## src/rtl/tdc_thermo_encoder.sv

```systemverilog
// tdc_thermo_encoder: samples a CARRY4 tap chain, detects first-tap rising edges and emits fine popcount plus coarse count with valid/ready handshake; optional bubble filter via TDC_BUBBLE_FILTER_EN.
module tdc_thermo_encoder #(
  parameter int Ncarry4  = 2,
  parameter int COARSE_W = 16,
  localparam int NTAPS   = 4 * Ncarry4,
  localparam int FINE_W  = $clog2(NTAPS + 1)
) (
  input  logic                clk,
  input  logic                rst,
  input  logic [NTAPS-1:0]    CO,
  input  logic                ready,
  output logic [FINE_W-1:0]   fine,
  output logic [COARSE_W-1:0] coarse,
  output logic                valid,
  output logic                overflow
);
  logic [NTAPS-1:0]    t1_q, t1_d, t2_q, t2_d, filt;
  logic                prev0_q, prev0_d, valid_q, valid_d, overflow_q, overflow_d;
  logic [COARSE_W-1:0] cnt_q, cnt_d, coarse_q, coarse_d;
  logic [FINE_W-1:0]   fine_q, fine_d, pop;
  logic                hit, load;
`ifdef TDC_BUBBLE_FILTER_EN
  always_comb begin
    filt = t2_q;
    for (int i = 1; i < NTAPS - 1; i++)
      filt[i] = (t2_q[i-1] & t2_q[i]) | (t2_q[i-1] & t2_q[i+1]) | (t2_q[i] & t2_q[i+1]);
  end
`else
  assign filt = t2_q;
`endif
  always_comb begin
    pop = '0;
    for (int i = 0; i < NTAPS; i++) pop = pop + FINE_W'(filt[i]);
  end
  assign hit  = t2_q[0] & ~prev0_q;
  assign load = hit & (~valid_q | ready);
  always_comb begin
    t1_d       = CO;
    t2_d       = t1_q;
    prev0_d    = t2_q[0];
    cnt_d      = cnt_q + 1'b1;
    fine_d     = load ? pop : fine_q;
    coarse_d   = load ? cnt_q : coarse_q;
    valid_d    = load ? 1'b1 : (valid_q & ~ready);
    overflow_d = hit & valid_q & ~ready;
  end
  always_ff @(posedge clk) begin
    if (rst) begin
      t1_q       <= '0;
      t2_q       <= '0;
      prev0_q    <= 1'b0;
      cnt_q      <= '0;
      fine_q     <= '0;
      coarse_q   <= '0;
      valid_q    <= 1'b0;
      overflow_q <= 1'b0;
    end else begin
      t1_q       <= t1_d;
      t2_q       <= t2_d;
      prev0_q    <= prev0_d;
      cnt_q      <= cnt_d;
      fine_q     <= fine_d;
      coarse_q   <= coarse_d;
      valid_q    <= valid_d;
      overflow_q <= overflow_d;
    end
  end
  assign fine     = fine_q;
  assign coarse   = coarse_q;
  assign valid    = valid_q;
  assign overflow = overflow_q;
endmodule

```

## config.mk

```make
export PLATFORM = asap7
export DESIGN_NAME = tdc_thermo_encoder
export DESIGN_NICKNAME = d
export VERILOG_FILES = /design/src/rtl/tdc_thermo_encoder.sv
export SDC_FILE = /design/constraint.sdc
export NUM_CORES = 1
export LEC_CHECK = 0
export BUFFER_PORTS_ARGS = -buffer_cell BUFx2_ASAP7_75t_R
export CAP_MARGIN = 0
export CORE_UTILIZATION = 30
export CORNER = TC
export DETAILED_ROUTE_END_ITERATION = 16
export SLEW_MARGIN = 20
export SYNTH_ARGS = -nofsm -noshare
export SYNTH_HDL_FRONTEND = slang
export SYNTH_SLANG_ARGS = --single-unit
```

## constraint.sdc

```tcl
# times in ps, capacitances in fF
create_clock -name clk -period 390 [get_ports clk]
set_input_delay 58.5 -clock clk [delete_from_list [all_inputs] [get_ports clk]]
set_output_delay 58.5 -clock clk [all_outputs]
set_load 1 [all_outputs]
```

==> impl_metrics.env, run 1 <==
export IMPL_wire_per_inst_um=1.28
export IMPL_rsz0062_at_grt="true"
export IMPL_grt_total_usage=0.0367
export IMPL_placed_cells=322
export IMPL_grt_start_max_net_pins=35
export IMPL_synth_top_area_share=0.508
export IMPL_dpl_hpwl_um=314
export IMPL_switching_share=0.241
export IMPL_ys_ff_latch=55
export IMPL_fin_crit_ps=415
export IMPL_comb_power_share=0.103
export IMPL_die_area_um2=150
export IMPL_fillCellCount=480
export IMPL_synth_fp_nets=239
export IMPL_cp_start_kind="flop"
export IMPL_dr_wl_m4_um=35
export IMPL_overflow=0
export IMPL_hold_buffers=0
export IMPL_finalCritPeriodShare=1.06
export IMPL_path_max_fanout=4
export IMPL_areaGrowthSynthToFinish_pct=16.3
export IMPL_stdcell_count=331
export IMPL_critical_path_required_ps=433
export IMPL_power_leakage_nw=31.6
export IMPL_finalHoldViolations=0
export IMPL_ys_types=23
export IMPL_synthesis_area_um2=31.6
export IMPL_num_rows=37
export IMPL_critPathCaptureType="flop"
export IMPL_seqCellArea_um2=16.0
export IMPL_final_net_count=270
export IMPL_avgSynthCellArea_um2=0.140
export IMPL_vias=1769
export IMPL_die_h_um=12.3
export IMPL_die_w_um=12.3
export IMPL_p_seq_frac=0.577
export IMPL_multiInputGateArea_um2=13.0
export IMPL_maxSlewHeadroom=0.528
export IMPL_skew_ps=7.41
export IMPL_status="finished, violations left"
export IMPL_gp_congestion=0.488
export IMPL_post_route_util=0.360
export IMPL_core_area_um2=102
export IMPL_critPathKind="flop to flop"
export IMPL_clk_pin_slew_ps=51
export IMPL_drc=0
export IMPL_p_switching_mw=0.0734
export IMPL_critPathLaunch="filt[0]"
export IMPL_drv_cap=0
export IMPL_clock_root_buffer="BUFx2"
export IMPL_setup_viol=4
export IMPL_cts_buffers=5
export IMPL_grt_pass1_vias=1746
export IMPL_slew_viol_final=0
export IMPL_crit_arrival_ps=458
export IMPL_grt_pass1_wl_um=720
export IMPL_clkSinkCount=55
export IMPL_setup_slack_ps=-25.3
export IMPL_peakVddDrop_uv=2750
export IMPL_cts_path_max_buffers=2
export IMPL_r2r_start="filt[0]"
export IMPL_wl_um=425
export IMPL_syn_inst=225
export IMPL_intPower_mw=0.231
export IMPL_clock_power_share=0.320
export IMPL_yosysWarnings=1
export IMPL_wl_m2_um=183
export IMPL_wl_m3_um=191
export IMPL_h_tree_depth=2
export IMPL_min_from="CO[4]"
export IMPL_diodes=0
export IMPL_start_util=0.310
export IMPL_fmax_mhz=2410
export IMPL_yosys_area_top_type="DFFHQNx1"
export IMPL_dr_pass1_iters=3
export IMPL_hold_class="input pin to flop"
export IMPL_pin_count=33
export IMPL_tightestPinTransition_ps=151
export IMPL_finalPower_mw=0.305
export IMPL_power_per_cell_area_nw_per_um2=8300
export IMPL_synthTopCellsByArea="DFFHQNx1 (51%), OA211x2 (8.1%), NAND2x1 (5.5%), INVx1 (4.8%), AND2x2 (4.2%)"
export IMPL_drtIter0Drc=56
export IMPL_layout_drive_gt1_share=0.366
export IMPL_clock_latency_ps=61
export IMPL_cts_tree="built"
export IMPL_io_buffers=32
export IMPL_seq_area_frac_synth=0.508
export IMPL_violations="negative setup slack"
export IMPL_ant_nets=0
export IMPL_vias_per_cell=5.34
[per-stage QoR]
stage	setup TNS (ps)	setup WS, ps	cell area (µm²)	hold WS, ps
2_1_floorplan	-45.1	-23.5	31.6	48.9
3_3_place_gp	-3.62	-2.66	35.4	49.0
3_5_place_dp	-48.9	-16.7	35.4	49.1
4_1_cts	-76.1	-28.5	36.7	4.27
5_1_grt	-136	-43.5	36.7	0.169
6_report	-65.9	-25.3	36.7	6.88
[repair_timing]
action                                  CTS  global route
pin swaps                                 6             1
resized for setup                         0             0
endpoints found under the setup margin    4             4
hold endpoints to repair                  0             0
setup buffers                             1             0
[metal layers]
metal	part of all wire	track usage
M7	0	0
M6	0	0
M5	0.031	0.0135
M4	0.082	0.0174
M3	0.45	0.0708
M2	0.43	0.0786
[cell type report]
cell class / count / share of cell area
inverters: 35 / 0.0417
multi-input cells: 123 / 0.355
repair buffers: 36 / 0.0747
clock inverters: 2 / 0.0107
flip-flops and latches: 55 / 0.437
clock buffers: 6 / 0.0218
well taps: 74 / 0.0588
[synthesized netlist by cell type (all sizes together)]
master	count
AND2	15
OR2	3
XNOR2	3
AND4	1
DFFHQN	55
NOR2	12
OAI21	6
XOR2	6
AOI21	2
OA211	22
OR3	6
NAND2	20
OA21	1
NOR3	2
AO21	4
BUF	12
OR4	4
INV	35
FA	3
OR5	6
AND3	7
[path summary, 6_finish.rpt]
path / slack, ps / to / cells past startpoint
setup / recovery: -25 / fine[1] / 8
hold / removal: 7 / t1_q[4] / 2
setup reg to reg: -25 / fine[1] / 8
hold reg to reg: 48 / filt[5] / 1
[flip-flops by register name, indices dropped and copies added (netlist names)]
| name | count |
|---|---|
| cnt_q | 16 |
| coarse | 16 |
| filt | 8 |
| fine | 4 |
| overflow | 1 |
| prev0_q | 1 |
| t1_q | 8 |
| valid | 1 |
[cell families (layout without fill, tap and decap cells)]
logic type,count (synthesis),in the layout,share of synthesized area
buffers and inverters,47,79,0.0789
and+or+nand+nor,76,76,0.223
adders and majority gates,3,3,0.0194
AOI/OAI and AO/OA,35,35,0.125
DFF,55,55,0.508
xor gates and xnor gates,9,9,0.0457
[power groups by stage]
stage	registers, mW	logic, mW	clock network [mW]
final	0.176	0.0315	0.0974
after global routing	0.176	0.0335	0.105
after CTS	0.176	0.0321	0.0995
after detailed placement	0.183	0.0319	0
after global placement	0.184	0.0316	0
after floorplan	0.183	0.0236	0
[critical path: stages, from the launching register on]
cell	delay, ps
DFFHQNx1	68
FAx1	60
FAx1	67
INVx1	19
FAx1	67
OR2x2	36
XOR2x2	35
XNOR2x2	35
AOI21x1	11
[cells in the final DEF, fill, tap and decap left out, drive strengths merged]
cell,n
XNOR2,3
NOR3,2
OR2,3
OA211,22
AOI21,2
CKINVDC,1
AND4,1
OR4,4
DFFHQN,55
NAND2,20
OA21,1
BUF,42
AND3,7
OAI21,6
NOR2,12
FA,3
XOR2,6
OR5,6
AO21,4
AND2,15
OR3,6
INV,36
No activity file was read; power rests on OpenSTA's default activity.
==> inputs of run 2 (changes only) <==
- ABC_AREA: unset -> 1
- CTS_BUF_LIST: unset -> BUFx4_ASAP7_75t_R BUFx8_ASAP7_75t_R
==> run 2 against run 1 <==
- the flow now finishes without violations
- largest cell class unchanged
- power rose by 0.52%
- non-clock buffer count rose by 5
- largest power group unchanged
- sequential share of layout area shrank 1.7 points
- critical path type unchanged
- critical path depth stayed put
- synthesized cell count rose by 6.7%
- worst setup slack improved by 32 ps
- maximum frequency up 8.3%
- synthesized area up 2.7%
==> impl_metrics.env, run 2 <==
export IMPL_status="finished, final reports clean"
export IMPL_cts_path_max_buffers=2
export IMPL_critPathKind="flop to flop"
export IMPL_peakVddDrop_uv=3010
export IMPL_finalHoldViolations=0
export IMPL_r2r_start="filt[0]"
export IMPL_placed_cells=344
export IMPL_critPathCaptureType="flop"
export IMPL_m2_usage=0.0846
export IMPL_place_area_um2=36.8
export IMPL_synth_top_area_share=0.494
export IMPL_fin_crit_ps=384
export IMPL_wire_per_inst_um=1.29
export IMPL_hold_worst_slack_ps=15.6
export IMPL_clock_latency_ps=59
export IMPL_min_from="CO[6]"
export IMPL_finalPower_mw=0.306
export IMPL_r2r_slack_ps=6
export IMPL_crit_top_cell="FAx1"
export IMPL_power_leakage_nw=33.2
export IMPL_io_buffers=32
export IMPL_wl_um=460
export IMPL_final_net_count=293
export IMPL_critical_path_required_ps=436
export IMPL_r2r_cells=8
export IMPL_overflow=0
export IMPL_fillCellCount=517
export IMPL_path_max_fanout=3
export IMPL_layout_drive_gt1_share=0.389
export IMPL_h_tree_depth=2
export IMPL_m4_usage=0.0145
export IMPL_skew_ps=3.85
export IMPL_slew_viol_final=0
export IMPL_ys_async_sr_fraction=0
export IMPL_avgSynthCellArea_um2=0.135
export IMPL_die_h_um=12.4
export IMPL_fmax_mhz=2610
export IMPL_ant_nets=0
export IMPL_hold_buffers=0
export IMPL_setup_viol=0
export IMPL_cts_buffers=5
export IMPL_crit_path_top_delay_cell="FAx1"
export IMPL_setup_slack_ps=6.39
export IMPL_ys_types=22
export IMPL_die_w_um=12.4
export IMPL_drc=0
export IMPL_synthTopCellsByCount="DFFHQNx1 (55), INVx1 (49), OA21x2 (35)"
export IMPL_maxSlewHeadroom=0.503
export IMPL_tns_ps=0
export IMPL_layout_common_cells="DFFHQNx1 (55), INVx1 (49), OA21x2 (35), BUFx2 (32), NOR2x1 (19)"
export IMPL_cpPeakStageDelay_ps=67
export IMPL_gp_congestion=0.482
export IMPL_stdcell_count=356
export IMPL_cts_tree="built"
export IMPL_clk_pin_slew_ps=29
export IMPL_dpl_hpwl_um=336
export IMPL_grtUsagem3=0.0787
export IMPL_yosys_area_top_type="DFFHQNx1"
export IMPL_yosys_most_used_dff="DFFHQNx1"
export IMPL_dr_pass1_iters=4
export IMPL_synth_fp_nets=254
export IMPL_post_route_util=0.360
export IMPL_ys_ff_latch=55
export IMPL_pin_count=33
export IMPL_die_area_um2=154
export IMPL_grt_start_max_net_pins=24
export IMPL_power_per_cell_area_nw_per_um2=8010
export IMPL_min_to="t1_q[6]"
export IMPL_grt_total_usage=0.0391
export IMPL_seq_area_frac_synth=0.494
export IMPL_core_area_um2=106
export IMPL_crit_chain="FAx1, FAx1, INVx1, FAx1, INVx1, AND3x4, XNOR2x2, AOI21x1"
export IMPL_place_ws_ps=1.75
export IMPL_grt_pass1_vias=1903
export IMPL_grt_busiest_layer="M2"
export IMPL_grt_pass1_wl_um=800
export IMPL_hold_class="input pin to flop"
export IMPL_clock_root_buffer="BUFx4"
export IMPL_drtIter0Drc=25
export IMPL_final_common_cell="DFFHQNx1"
export IMPL_finalCritPeriodShare=0.984
export IMPL_drv_cap=0
export IMPL_num_rows=38
export IMPL_yosysWarnings=1
export IMPL_synthTopCellsByArea="DFFHQNx1 (49%), OA21x2 (11%), INVx1 (6.6%), NOR2x1 (5.1%), AOI21x1 (4.0%)"
export IMPL_yosysMostFrequentCell="DFFHQNx1"
export IMPL_rsz0062_at_grt="true"
export IMPL_r2r_end="fine[2]"
export IMPL_syn_inst=240
export IMPL_holdPathStages=2
export IMPL_vias_per_cell=5.19
export IMPL_final_cell_area_um2=38.2
export IMPL_synthesis_area_um2=32.4
export IMPL_cp_start_kind="flop"
export IMPL_start_util=0.305
export IMPL_vias=1846
export IMPL_clkSinkCount=55
export IMPL_diodes=0
export IMPL_crit_arrival_ps=430
export IMPL_tightestPinTransition_ps=159
export IMPL_areaGrowthSynthToFinish_pct=17.9
-- run 2: power by group --
group	internal, mW	leakage (nW)	switching (mW)
Sequential	0.173	12.2	0.00318
Clock	0.0418	1.18	0.0509
Combinational	0.0204	19.8	0.0173
Total	0.235	33.2	0.0714
-- run 2: routing by layer --
| layer | wire length, µm | vias to the layer above |
|---|---|---|
| M1 | - | 806 |
| M2 | 186 | 957 |
| M3 | 219 | 58 |
| M4 | 36 | 25 |
| M5 | 16 | 0 |
| M6 | 0 | 0 |
| M7 | 0 | - |
-- run 2: worst max-delay path by stage --
| stage | to | start | slack [ps] | cells after the start |
|---|---|---|---|---|
| 2_1_floorplan | fine[2] | filt[0] | 4 | 8 |
| 3_3_place_gp | fine[2] | filt[0] | 7 | 8 |
| 3_5_place_dp | fine[2] | filt[0] | 2 | 8 |
| 4_1_cts | fine[2] | filt[0] | 2 | 8 |
| 5_1_grt | fine[2] | filt[0] | -17 | 8 |
| 6_report | fine[2] | filt[0] | 6 | 8 |
-- run 2: layout make-up --
| cell class | instances | area (µm²) | area share |
|---|---|---|---|
| timing repair buffer | 41 | 3.18 | 0.0831 |
| multi-input combinational | 125 | 13.6 | 0.356 |
| clock inverter | 1 | 0.0875 | 0.00229 |
| tap | 76 | 2.22 | 0.0579 |
| sequential | 55 | 16.0 | 0.419 |
| inverter | 51 | 2.26 | 0.0591 |
| clock buffer | 7 | 0.860 | 0.0225 |
-- run 2: cell families (layout without fill, tap and decap cells) --
logic type,after synthesis,after routing,share of synthesized area
xor+xnor,5,5,0.0247
fa+ha+maj,3,3,0.0189
simple gates,57,57,0.182
flops,55,55,0.494
compound gates,60,60,0.190
buf+inv,60,100,0.0899
-- run 2: worst max-delay path, delay by kind of cell (launching register included) --
kind                       cells  cell delay (ps)
xor gates and xnor gates       1               36
DFF                            1               64
adders and majority gates      3              185
and+or+nand+nor                1               31
buffers and inverters          2               45
AOI/OAI and AO/OA              1               11
-- run 2: repair_timing --
action	4_1_cts	5_1_grt
setup buffers	0	4
gates resized for setup	0	2
setup endpoints to repair	0	2
